### src/rtl/uart_tx_arbiter.sv
// Round-robin arbiter giving one of three byte-stream requesters the UART transmitter
// for a whole message, with an idle timeout on the owner and a forced inter-message gap.
module uart_tx_arbiter #(
  parameter int TIMEOUT_CYCLES = 1024,
  parameter int GAP_CYCLES     = 234
) (
  input  logic        clk,
  input  logic        rst_n,
  input  logic [2:0]  req_valid,
  input  logic [23:0] req_data,
  input  logic [2:0]  req_last,
  output logic [2:0]  req_ready,
  output logic        tx_valid,
  output logic [7:0]  tx_data,
  input  logic        tx_ready,
  output logic [2:0]  grant,
  output logic        busy,
  output logic        timeout_pulse
);

  typedef enum logic [1:0] {IDLE, STREAM, DRAIN, GAP} state_t;

  localparam logic [15:0] TIMEOUT_LIMIT = 16'(TIMEOUT_CYCLES);
  localparam logic [15:0] GAP_LAST      = (GAP_CYCLES > 0) ? 16'(GAP_CYCLES - 1) : 16'd0;

  state_t      state_reg, state_next;
  logic [2:0]  grant_reg, grant_next;
  logic [1:0]  last_reg, last_next;
  logic        tx_valid_reg, tx_valid_next;
  logic [7:0]  tx_data_reg, tx_data_next;
  logic [15:0] idle_cnt_reg, idle_cnt_next;
  logic [15:0] gap_cnt_reg, gap_cnt_next;
  logic        pulse_reg, pulse_next;

  logic        out_free, xfer, sel_valid, sel_last;
  logic [2:0]  xfer_vec;
  logic [7:0]  sel_data;
  logic [7:0]  masked_data [3];
  logic [1:0]  rr_first, rr_second, rr_third, rr_win, grant_idx;
  logic [15:0] idle_inc;

  // Byte of the current owner; grant is one-hot so an AND-OR mux suffices.
  genvar gi;
  generate
    for (gi = 0; gi < 3; gi++) begin : g_sel
      assign masked_data[gi] = grant_reg[gi] ? req_data[8*gi +: 8] : 8'h00;
    end
  endgenerate

  assign sel_data  = masked_data[0] | masked_data[1] | masked_data[2];
  assign sel_valid = |(grant_reg & req_valid);
  assign sel_last  = |(grant_reg & req_last);
  assign out_free  = !tx_valid_reg || tx_ready;
  assign req_ready = (state_reg == STREAM && out_free) ? grant_reg : 3'b000;
  assign xfer_vec  = req_valid & req_ready;
  assign xfer      = |xfer_vec;
  assign idle_inc  = idle_cnt_reg + 16'd1;

  // Search order starts just after the previous owner.
  assign rr_first  = (last_reg  == 2'd2) ? 2'd0 : last_reg  + 2'd1;
  assign rr_second = (rr_first  == 2'd2) ? 2'd0 : rr_first  + 2'd1;
  assign rr_third  = (rr_second == 2'd2) ? 2'd0 : rr_second + 2'd1;

  always_comb begin
    rr_win = rr_third;
    if (req_valid[rr_first]) begin
      rr_win = rr_first;
    end else if (req_valid[rr_second]) begin
      rr_win = rr_second;
    end
  end

  assign grant_idx = grant_reg[2] ? 2'd2 : (grant_reg[1] ? 2'd1 : 2'd0);

  always_ff @(posedge clk or negedge rst_n) begin
    if (!rst_n) begin
      state_reg    <= IDLE;
      grant_reg    <= 3'b000;
      last_reg     <= 2'd2;
      tx_valid_reg <= 1'b0;
      tx_data_reg  <= 8'h00;
      idle_cnt_reg <= 16'd0;
      gap_cnt_reg  <= 16'd0;
      pulse_reg    <= 1'b0;
    end else begin
      state_reg    <= state_next;
      grant_reg    <= grant_next;
      last_reg     <= last_next;
      tx_valid_reg <= tx_valid_next;
      tx_data_reg  <= tx_data_next;
      idle_cnt_reg <= idle_cnt_next;
      gap_cnt_reg  <= gap_cnt_next;
      pulse_reg    <= pulse_next;
    end
  end

  always_comb begin
    state_next    = state_reg;
    grant_next    = grant_reg;
    last_next     = last_reg;
    tx_valid_next = tx_valid_reg;
    tx_data_next  = tx_data_reg;
    idle_cnt_next = idle_cnt_reg;
    gap_cnt_next  = gap_cnt_reg;
    pulse_next    = 1'b0;

    // A load and a drain can coincide; the load wins and keeps tx_valid high.
    if (xfer) begin
      tx_data_next  = sel_data;
      tx_valid_next = 1'b1;
    end else if (tx_valid_reg && tx_ready) begin
      tx_valid_next = 1'b0;
    end

    case (state_reg)
      IDLE: begin
        if (|req_valid) begin
          grant_next    = 3'b001 << rr_win;
          idle_cnt_next = 16'd0;
          state_next    = STREAM;
        end
      end
      STREAM: begin
        if (xfer) begin
          idle_cnt_next = 16'd0;
          if (sel_last) begin
            state_next = DRAIN;
          end
        end else if (!sel_valid) begin
          idle_cnt_next = idle_inc;
          if (idle_inc >= TIMEOUT_LIMIT) begin
            pulse_next = 1'b1;
            state_next = DRAIN;
          end
        end
      end
      DRAIN: begin
        if (!tx_valid_reg) begin
          grant_next   = 3'b000;
          last_next    = grant_idx;
          gap_cnt_next = 16'd0;
          state_next   = (GAP_CYCLES > 0) ? GAP : IDLE;
        end
      end
      GAP: begin
        if (gap_cnt_reg >= GAP_LAST) begin
          state_next = IDLE;
        end else begin
          gap_cnt_next = gap_cnt_reg + 16'd1;
        end
      end
      default: state_next = IDLE;
    endcase
  end

  assign tx_valid      = tx_valid_reg;
  assign tx_data       = tx_data_reg;
  assign grant         = grant_reg;
  assign busy          = (state_reg != IDLE);
  assign timeout_pulse = pulse_reg;

endmodule

### config.mk
export PLATFORM = ihp-sg13g2
export DESIGN_NAME = uart_tx_arbiter
export DESIGN_NICKNAME = d
export VERILOG_FILES = /design/src/rtl/uart_tx_arbiter.sv
export SDC_FILE = /design/constraint.sdc
export NUM_CORES = 1
export LEC_CHECK = 0
export BUFFER_PORTS_ARGS = -buffer_cell sg13g2_buf_2
export CAP_MARGIN = 40
export CORE_UTILIZATION = 50
export CTS_CLUSTER_DIAMETER = 100
export DETAILED_ROUTE_END_ITERATION = 10
export GPL_ROUTABILITY_DRIVEN = 1
export PLACE_DENSITY = 0.75
export SLEW_MARGIN = 40
export SYNTH_ARGS = -nofsm -noshare
export SYNTH_HDL_FRONTEND = slang
export SYNTH_SLANG_ARGS = --single-unit
### constraint.sdc
create_clock -name clk -period 1.2 [get_ports clk]
set_input_delay 0.06 -clock clk [delete_from_list [all_inputs] [get_ports clk]]
set_output_delay 0.06 -clock clk [all_outputs]
set_load 0.005 [all_outputs]
==> run metrics, run 1 <==
status=finished clean; Hold Buf Count CTS=0; post-detailed-route wirelength per cell=23.0 um; number of global-route vias before repair=2470; largest net degree at the start of global routing=9; max-fanout violation count=0; Synth area leaders=dfrbpq_1, o21ai_1, a21oi_1; worst r2r src=grant[1]; Placed Cells incl. Taps=370; count of cell types in the netlist=26; Core Footprint=0.00903 sq mm; top_reg_cell synth=dfrbpq_1; Max clock buf depth=2; min cycle time layout=1.16 ns; area share of the leading cell type in the synthesized netlist=0.518; data required time at the worst endpoint=1.30 ns; Worst setup SP type=flip-flop; final hold vios=0; RSZ-0062 raised after global routing=yes; largest area contributor in the netlist=dfrbpq_1; Placement Setup Slack=0.0727 ns; actual slew at the worst max-slew pin=0.248 ns; final slew viol count=0; flop-to-flop setup slack=0.04 ns; fin crit share=0.967; clock sink total=49; delay-heaviest family, CP=simple AND/OR/NAND/NOR gates; R2R Path End=idle_cnt_reg[7]; vias per inst=6.13; Worst Reg-to-Reg Cells=6; Synth Cell Area=0.00463 sq mm; Yosys warnings=1; post-synth net total=325; leakage=246 nW; slew margin rel.=0.901; share of cells above drive strength 1=0.194; 1st-iter DRT viols=91; maxcap violations=0; hpwl dp=6890 um; Die W=131 um; grt total ovfl=0; Worst setup EP type=flip-flop; largest stage delay on the critical path=0.19 ns; initial antenna violation count=0; Clock Skew=0.00542 ns; Hold Crit Depth=3; worst skew pair latency=0.23 ns; CTS tree=built; count leader, synth=dfrbpq_1; fmax=0.862 GHz; area grow syn2layout=19.9%; worst min-delay path class=in -> reg; first-pass GRT wire length=14300 um; Syn Area/Cell=15.9 sq um; IO buf count=49; Final Net Count=420; Metal3 wire len=4080 um; root buffer cell=buf_4; tap cell count=0; critical path data arrival time=1.26 ns; WS Path Type=reg -> reg; starting density of the core=0.513; critical-path cell list=a22oi_1 > and2_1 > and2_2 > buf_1 > nand4_1 > o21ai_1; First-pass DRT Iterations=4; Non-Filler Instances=392; Remaining DRCs=0; worst-path fanout max=7; synth cell count leaders=dfrbpq_1, o21ai_1, a21oi_1; Slowest cell on crit path=dfrbpq_1; Crit path buffers/inverters=1; Vias=2403; Clk pin slew, worst setup/hold paths=0.05 ns; WHS=0.0283 ns; GP Congestion=0.588; GRT Util Overall=0.0720; sequential share of the synthesized area=0.518; cells after synthesis=292; worst vdd rail ir drop=4040 uV; Num CTS Buffers=9; total die area=0.0172 sq mm; I/O Pins=50; Power per Cell Area=526 mW/mm^2; Die Y=131 um; Setup-failing EPs final=0; hold_sp=req_valid[2]; Synth Register Bits=49; ANT cells=0; Routed Antenna Nets=0; setup ws final=0.0395 ns; Worst Hold End=grant[2]; FP Rows=25; final wirelength=9020 um; Metal2 Routed Length=4710 um; routed wl Metal4=220 um; H-tree levels=3
==> per-layer routing <==
layer / GRT usage / vias to the layer above / share of wire
Metal3: 0.117 / 57 / 0.45
Metal4: 0.00274 / 4 / 0.024
Metal2: 0.176 / 1075 / 0.52
Metal1: - / 1267 / -
Metal5: 0 / - / 0.00033
==> what timing repair did <==
item,CTS,global route
gates resized for setup,0,9
endpoints found under the setup margin,0,31
setup buffers,0,6
==> kinds of logic after synthesis <==
family / count (synthesis) / share of synthesized area
AOI/OAI and AO/OA: 81 / 0.177
and+or+nand+nor: 133 / 0.262
buffers and inverters: 29 / 0.0431
DFF: 49 / 0.518
==> cell type report <==
type | instances | area [sq um]
clock inverter | 7 | 38.1
fill | 476 | 3480
sequential | 49 | 2400
timing repair buffer | 98 | 829
inverter | 15 | 81.6
clock buffer | 9 | 131
multi-input combinational | 214 | 2070
==> through the flow <==
stage	power, mW	setup TNS, ns	cell area (sq um)	util
6_report	2.92	0	5550	0.615
3_5_place_dp	2.29	0	5280	0.585
2_1_floorplan	2.22	0	4630	-
5_1_grt	3.01	-0.373	5550	0.615
4_1_cts	2.94	0	5450	0.603
3_3_place_gp	2.29	0	5280	0.585
==> cell usage in the layout, fill, tap and decap left out <==
cell / count
and3_1: 1
nor3_2: 1
dfrbpq_1: 47
buf_4: 12
nor2b_1: 8
inv_1: 22
or2_1: 5
or4_1: 1
or2_2: 1
a22oi_1: 3
a221oi_1: 9
and2_1: 19
nand2b_2: 1
nand4_1: 4
nand2b_1: 2
or3_1: 3
dfrbpq_2: 2
buf_2: 53
nor3_1: 13
a21oi_1: 28
buf_1: 42
nand3_1: 18
o21ai_1: 33
nor4_2: 5
nand2_1: 18
a21o_1: 8
nor2_1: 25
nor4_1: 7
and2_2: 1
==> worst max-delay path by stage <==
stage	startpoint	endpoint	slack (ns)	cells past startpoint
after CTS	state_reg[0]	idle_cnt_reg[2]	0.05	7
after floorplan	idle_cnt_reg[0]	state_reg[1]	0.07	5
after detailed placement	state_reg[0]	idle_cnt_reg[2]	0.07	7
after global routing	grant[1]	idle_cnt_reg[8]	-0.06	6
final	grant[1]	idle_cnt_reg[7]	0.04	6
after global placement	state_reg[0]	idle_cnt_reg[14]	0.07	7
==> where the power goes <==
group          internal (mW)  total (mW)  switching [mW]
combinational         0.0359      0.0756          0.0397
clock                  0.294       0.662           0.368
sequential              2.18        2.18         0.00225
==> tightest hold or removal path, stage by stage <==
cell     delay (ns)
buf_2          0.08
nand3_1        0.05
o21ai_1        0.04
(Power assumes the default switching activity.)
==> run 2, diff against run 1 <==
--- a/config.mk
+++ b/config.mk
@@ -5,6 +5,7 @@
 export SDC_FILE = /design/constraint.sdc
 export NUM_CORES = 1
 export LEC_CHECK = 0
+export ABC_AREA = 1
 export BUFFER_PORTS_ARGS = -buffer_cell sg13g2_buf_2
 export CAP_MARGIN = 40
 export CORE_UTILIZATION = 50
==> run 2 against run 1 <==
Fmax is 35% lower. Core utilization rose by 11 points. Combinational power increased to 26 times the previous value. Area after synthesis decreased by 2.8%. Critical path depth up 9. The flow now finishes with violations (negative setup slack). Highest routed layer is now Metal4. Hold slack better by 0.030 ns. Sequential cell count unchanged.
==> run metrics, run 2 <==
Core Footprint=0.00858 sq mm; worst vdd rail ir drop=11000 uV; fmax=0.559 GHz; GRT Util Overall=0.0813; Vias=2776; Routed Antenna Nets=0; hpwl dp=6770 um; final hold vios=0; area grow syn2layout=38.2%; setup ws final=-0.588 ns; count of cell types in the netlist=20; number of global-route vias before repair=2637; area share of the leading cell type in the synthesized netlist=0.533; largest area contributor in the netlist=dfrbpq_1; largest stage delay on the critical path=0.20 ns; Worst setup SP type=flip-flop; setup TNS=-5.59 ns; min cycle time layout=1.79 ns; ANT cells=0; max-fanout violation count=0; slew margin rel.=0.925; first-pass GRT wire length=15600 um; starting density of the core=0.525; Die W=130 um; final slew viol count=0; Non-Filler Instances=494; Placement Setup Slack=-0.352 ns; critical-path cell list=nand3_1 > nor3_2 > nand4_1 > buf_2 > nor3_2 > buf_2 > xnor2_1 > nand2_1 > nor2_2 > nand2_2 > nor2_2 > nand3_1 > nand2_2 > nand2_1 > nand2_1; largest net degree at the start of global routing=9; tap cell count=0; 1st-iter DRT viols=118; Clock Skew=0.00638 ns; Synth Register Bits=49; Worst setup EP type=flip-flop; leakage=189 nW; Final Util=0.725; post-detailed-route wirelength per cell=21.6 um; Remaining DRCs=0; worst-path fanout max=3; Synth Cell Area=0.00450 sq mm; GP Congestion=0.579; I/O Pins=50; Slowest cell on crit path=dfrbpq_2; WS Path Type=reg -> reg; grt total ovfl=0; fin crit share=1.49; count leader, synth=nand2_1; final wirelength=10600 um; commonest non-fill, non-tap cell in the layout=buf_1; maxcap violations=0; share of cells above drive strength 1=0.279; actual slew at the worst max-slew pin=0.187 ns; Crit path buffers/inverters=2; Setup-failing EPs final=16; cells after synthesis=310; sequential share of the synthesized area=0.533; root buffer cell=buf_4; total die area=0.0169 sq mm; RSZ-0062 raised after global routing=yes; First-pass DRT Iterations=4; H-tree levels=3; critical path data arrival time=1.90 ns; most used cell, CP=nand2_1; status=complete, but fails checks; WHS=0.0581 ns; clock sink total=49; FP Rows=24; post-synth net total=343; IO buf count=49; worst min-delay path class=in -> async; Max clock buf depth=2; data required time at the worst endpoint=1.31 ns; initial antenna violation count=0; top_reg_cell synth=dfrbpq_1; worst skew pair latency=0.23 ns; Clk pin slew, worst setup/hold paths=0.05 ns; Placed Cells incl. Taps=417; failing checks=negative setup slack; vias per inst=5.62; Num CTS Buffers=9; commonest cells after routing, fill and taps aside=buf_1, buf_2, inv_1; CTS tree=built; Power per Cell Area=883 mW/mm^2; Die Y=130 um; Yosys warnings=1; synth cell count leaders=nand2_1, inv_1, dfrbpq_1; delay-heaviest family, CP=simple AND/OR/NAND/NOR gates; Final Net Count=522; Synth area leaders=dfrbpq_1, nand2_1, inv_1; Syn Area/Cell=14.5 sq um
run 2: final cells by class:
cell class	count	area (sq um)
Sequential cell	49	2410
Fill cell	377	2360
Multi-Input combinational cell	196	1880
Timing Repair Buffer	174	1410
Inverter	59	352
Clock buffer	9	131
Clock inverter	7	38.1
run 2: per-layer routing:
metal | wire (um) | GRT usage
Metal5 | 0 | 0
Metal4 | 856 | 0.00468
Metal3 | 4670 | 0.132
Metal2 | 5130 | 0.197
run 2: repair_timing:
item	CTS	global route
endpoints found under the setup margin	16	24
pin swaps	7	12
gates resized for setup	14	44
setup buffers	37	31
hold buffers	1	0
endpoints found under the hold margin	1	0
run 2: final timing paths:
path / from / end / slack, ns / depth (start not counted)
setup / recovery: idle_cnt_reg[0] / state_reg[0] / -0.59 / 15
hold / removal: rst_n / gap_cnt_reg[3] / 0.06 / 1
setup reg to reg: idle_cnt_reg[0] / state_reg[0] / -0.59 / 15
hold reg to reg: gap_cnt_reg[10] / gap_cnt_reg[10] / 0.27 / 2
max in group asynchronous: rst_n / tx_data[6] / 0.70 / 3
min in group clk: req_data[4] / tx_data[4] / 0.07 / 3
run 2: metrics by stage:
step           area, sq um  power (mW)
2_1_floorplan         4550        3.89
3_3_place_gp          5400        4.50
3_5_place_dp          5400        4.56
4_1_cts               5880        5.27
5_1_grt               6220        5.83
6_report              6220        5.49
run 2: power by group:
part	switching [mW]	internal [mW]	total, mW
clock	0.365	0.294	0.659
sequential	0.154	2.73	2.88
combinational	1.16	0.786	1.95
total	1.68	3.81	5.49
run 2: kinds of logic after synthesis:
group,count (synthesis),share of synthesized area
AOI/OAI and AO/OA,58,0.127
xor gates and xnor gates,3,0.00968
buffers and inverters,65,0.0815
DFF,49,0.533
and+or+nand+nor,135,0.249
==> run 3, diff against run 2 <==
--- a/config.mk
+++ b/config.mk
@@ -12,6 +12,7 @@
 export CTS_CLUSTER_DIAMETER = 100
 export DETAILED_ROUTE_END_ITERATION = 10
 export GPL_ROUTABILITY_DRIVEN = 1
+export MAX_ROUTING_LAYER = Metal4
 export PLACE_DENSITY = 0.75
 export SLEW_MARGIN = 40
 export SYNTH_ARGS = -nofsm -noshare
==> run 3 against run 2 <==
Global-route usage up 3.2 points. Largest cell class unchanged. Critical path depth unchanged. Count of clock-buffer cells in the layout unchanged. Sequential cell count unchanged. Sequential power about the same. Clock skew about the same. Fmax about the same. Sequential share of layout area up 0.22 points. The run still ends with negative setup slack unresolved.
==> run metrics, run 3 (synthesis gave the netlist of run 2 again) <==
FP Rows=24; 1st-iter DRT viols=124; actual slew at the worst max-slew pin=0.180 ns; Die Y=130 um; final slew viol count=0; IO buf count=49; GRT Util Overall=0.113; Clock Skew=0.00598 ns; failing checks=negative setup slack; vias per inst=5.58; Core Footprint=0.00858 sq mm; post-route cell area=0.00618 sq mm; Vias=2732; final hold vios=0; root buffer cell=buf_4; R2R Path End=state_reg[0]; worst r2r src=idle_cnt_reg[2]; leakage=190 nW; Power per Cell Area=887 mW/mm^2; number of global-route vias before repair=2658; ANT cells=0; CTS tree=built; commonest non-fill, non-tap cell in the layout=buf_1; First-pass DRT Iterations=4; Routed Antenna Nets=0; hpwl dp=6770 um; worst-path fanout max=3; slew margin rel.=0.928; Worst setup EP type=flip-flop; tap cell count=0; final wirelength=10600 um; Final Util=0.721; initial antenna violation count=0; post-detailed-route wirelength per cell=21.7 um; I/O Pins=50; flop-to-flop setup slack=-0.59 ns; crit path from=idle_cnt_reg[2]; worst skew pair latency=0.23 ns; commonest cells after routing, fill and taps aside=buf_1, buf_2, inv_1; data required time at the worst endpoint=1.32 ns; fin crit share=1.49; critical path data arrival time=1.90 ns; largest net degree at the start of global routing=9; Num CTS Buffers=9; grt total ovfl=0; Placement Cell Area=0.00540 sq mm; starting density of the core=0.525; WS Path Type=reg -> reg; Remaining DRCs=0; share of cells above drive strength 1=0.276; area grow syn2layout=37.4%; total die area=0.0169 sq mm; Clk pin slew, worst setup/hold paths=0.05 ns; Worst Reg-to-Reg Cells=15; GP Congestion=0.727; first-pass GRT wire length=15600 um; Placement Setup Slack=-0.352 ns; setup ws final=-0.588 ns; Max clock buf depth=2; Setup-failing EPs final=14; status=complete, but fails checks; worst min-delay path class=in -> async; min cycle time layout=1.79 ns; RSZ-0062 raised after global routing=yes; Die W=130 um; maxcap violations=0; WHS=0.0531 ns; end point of the critical path=state_reg[0]; Worst setup SP type=flip-flop; Final Net Count=518; max-fanout violation count=0; H-tree levels=3; fmax=0.559 GHz; clock sink total=49; worst vdd rail ir drop=11000 uV
-- run 3: cell type report --
type / instances / area [sq um]
Timing Repair Buffer: 170 / 1380
Fill cell: 385 / 2400
Multi-Input combinational cell: 196 / 1880
Clock buffer: 9 / 131
Sequential cell: 49 / 2410
Clock inverter: 7 / 38.1
Inverter: 59 / 348
-- run 3: timing repair --
item	4_1_cts	5_1_grt
hold endpoints to repair	1	0
resized for setup	14	41
cloned	0	0
endpoints found under the setup margin	16	23
setup buffers	37	27
pin swaps	7	13
hold buffers	1	0
-- run 3: per-stage QoR --
step	cells	total power, mW	TNS, ns
after floorplan	310	3.89	-0.613
after global placement	417	4.50	-1.20
after detailed placement	417	4.56	-2.11
after CTS	468	5.27	-2.63
after global routing	490	5.81	-7.05
final	490	5.48	-5.59
-- run 3: worst min path at each step --
stage	end	slack [ns]
floorplan	tx_valid	0.14
global placement	tx_valid	0.21
detailed placement	tx_valid	0.22
CTS	gap_cnt_reg[3]	0.05
global route	gap_cnt_reg[3]	0.03
finish	gap_cnt_reg[3]	0.05
-- run 3: worst max-delay path, cell delays in order (launching register included) --
cell	delay, ns
dfrbpq_2	0.20
nand3_1	0.15
nor3_2	0.14
nand4_1	0.17
buf_2	0.12
nor3_2	0.10
buf_2	0.11
xnor2_1	0.09
nand2_1	0.09
nor2_2	0.08
nand2_2	0.06
nor2_2	0.06
nand3_1	0.13
nand2_2	0.07
nand2_1	0.06
nand2_1	0.04
-- run 3: power by group --
group / total (mW) / internal [mW] / switching (mW)
Combinational: 1.94 / 0.773 / 1.17
Clock: 0.655 / 0.294 / 0.361
Sequential: 2.88 / 2.73 / 0.155
Total: 5.48 / 3.80 / 1.69
-- run 3: metal layers --
metal / wire length (um) / global-route usage
Metal3: 4780 / 0.129
Metal4: 877 / 0.00468
Metal2: 4990 / 0.200
Metal5: 0 / -
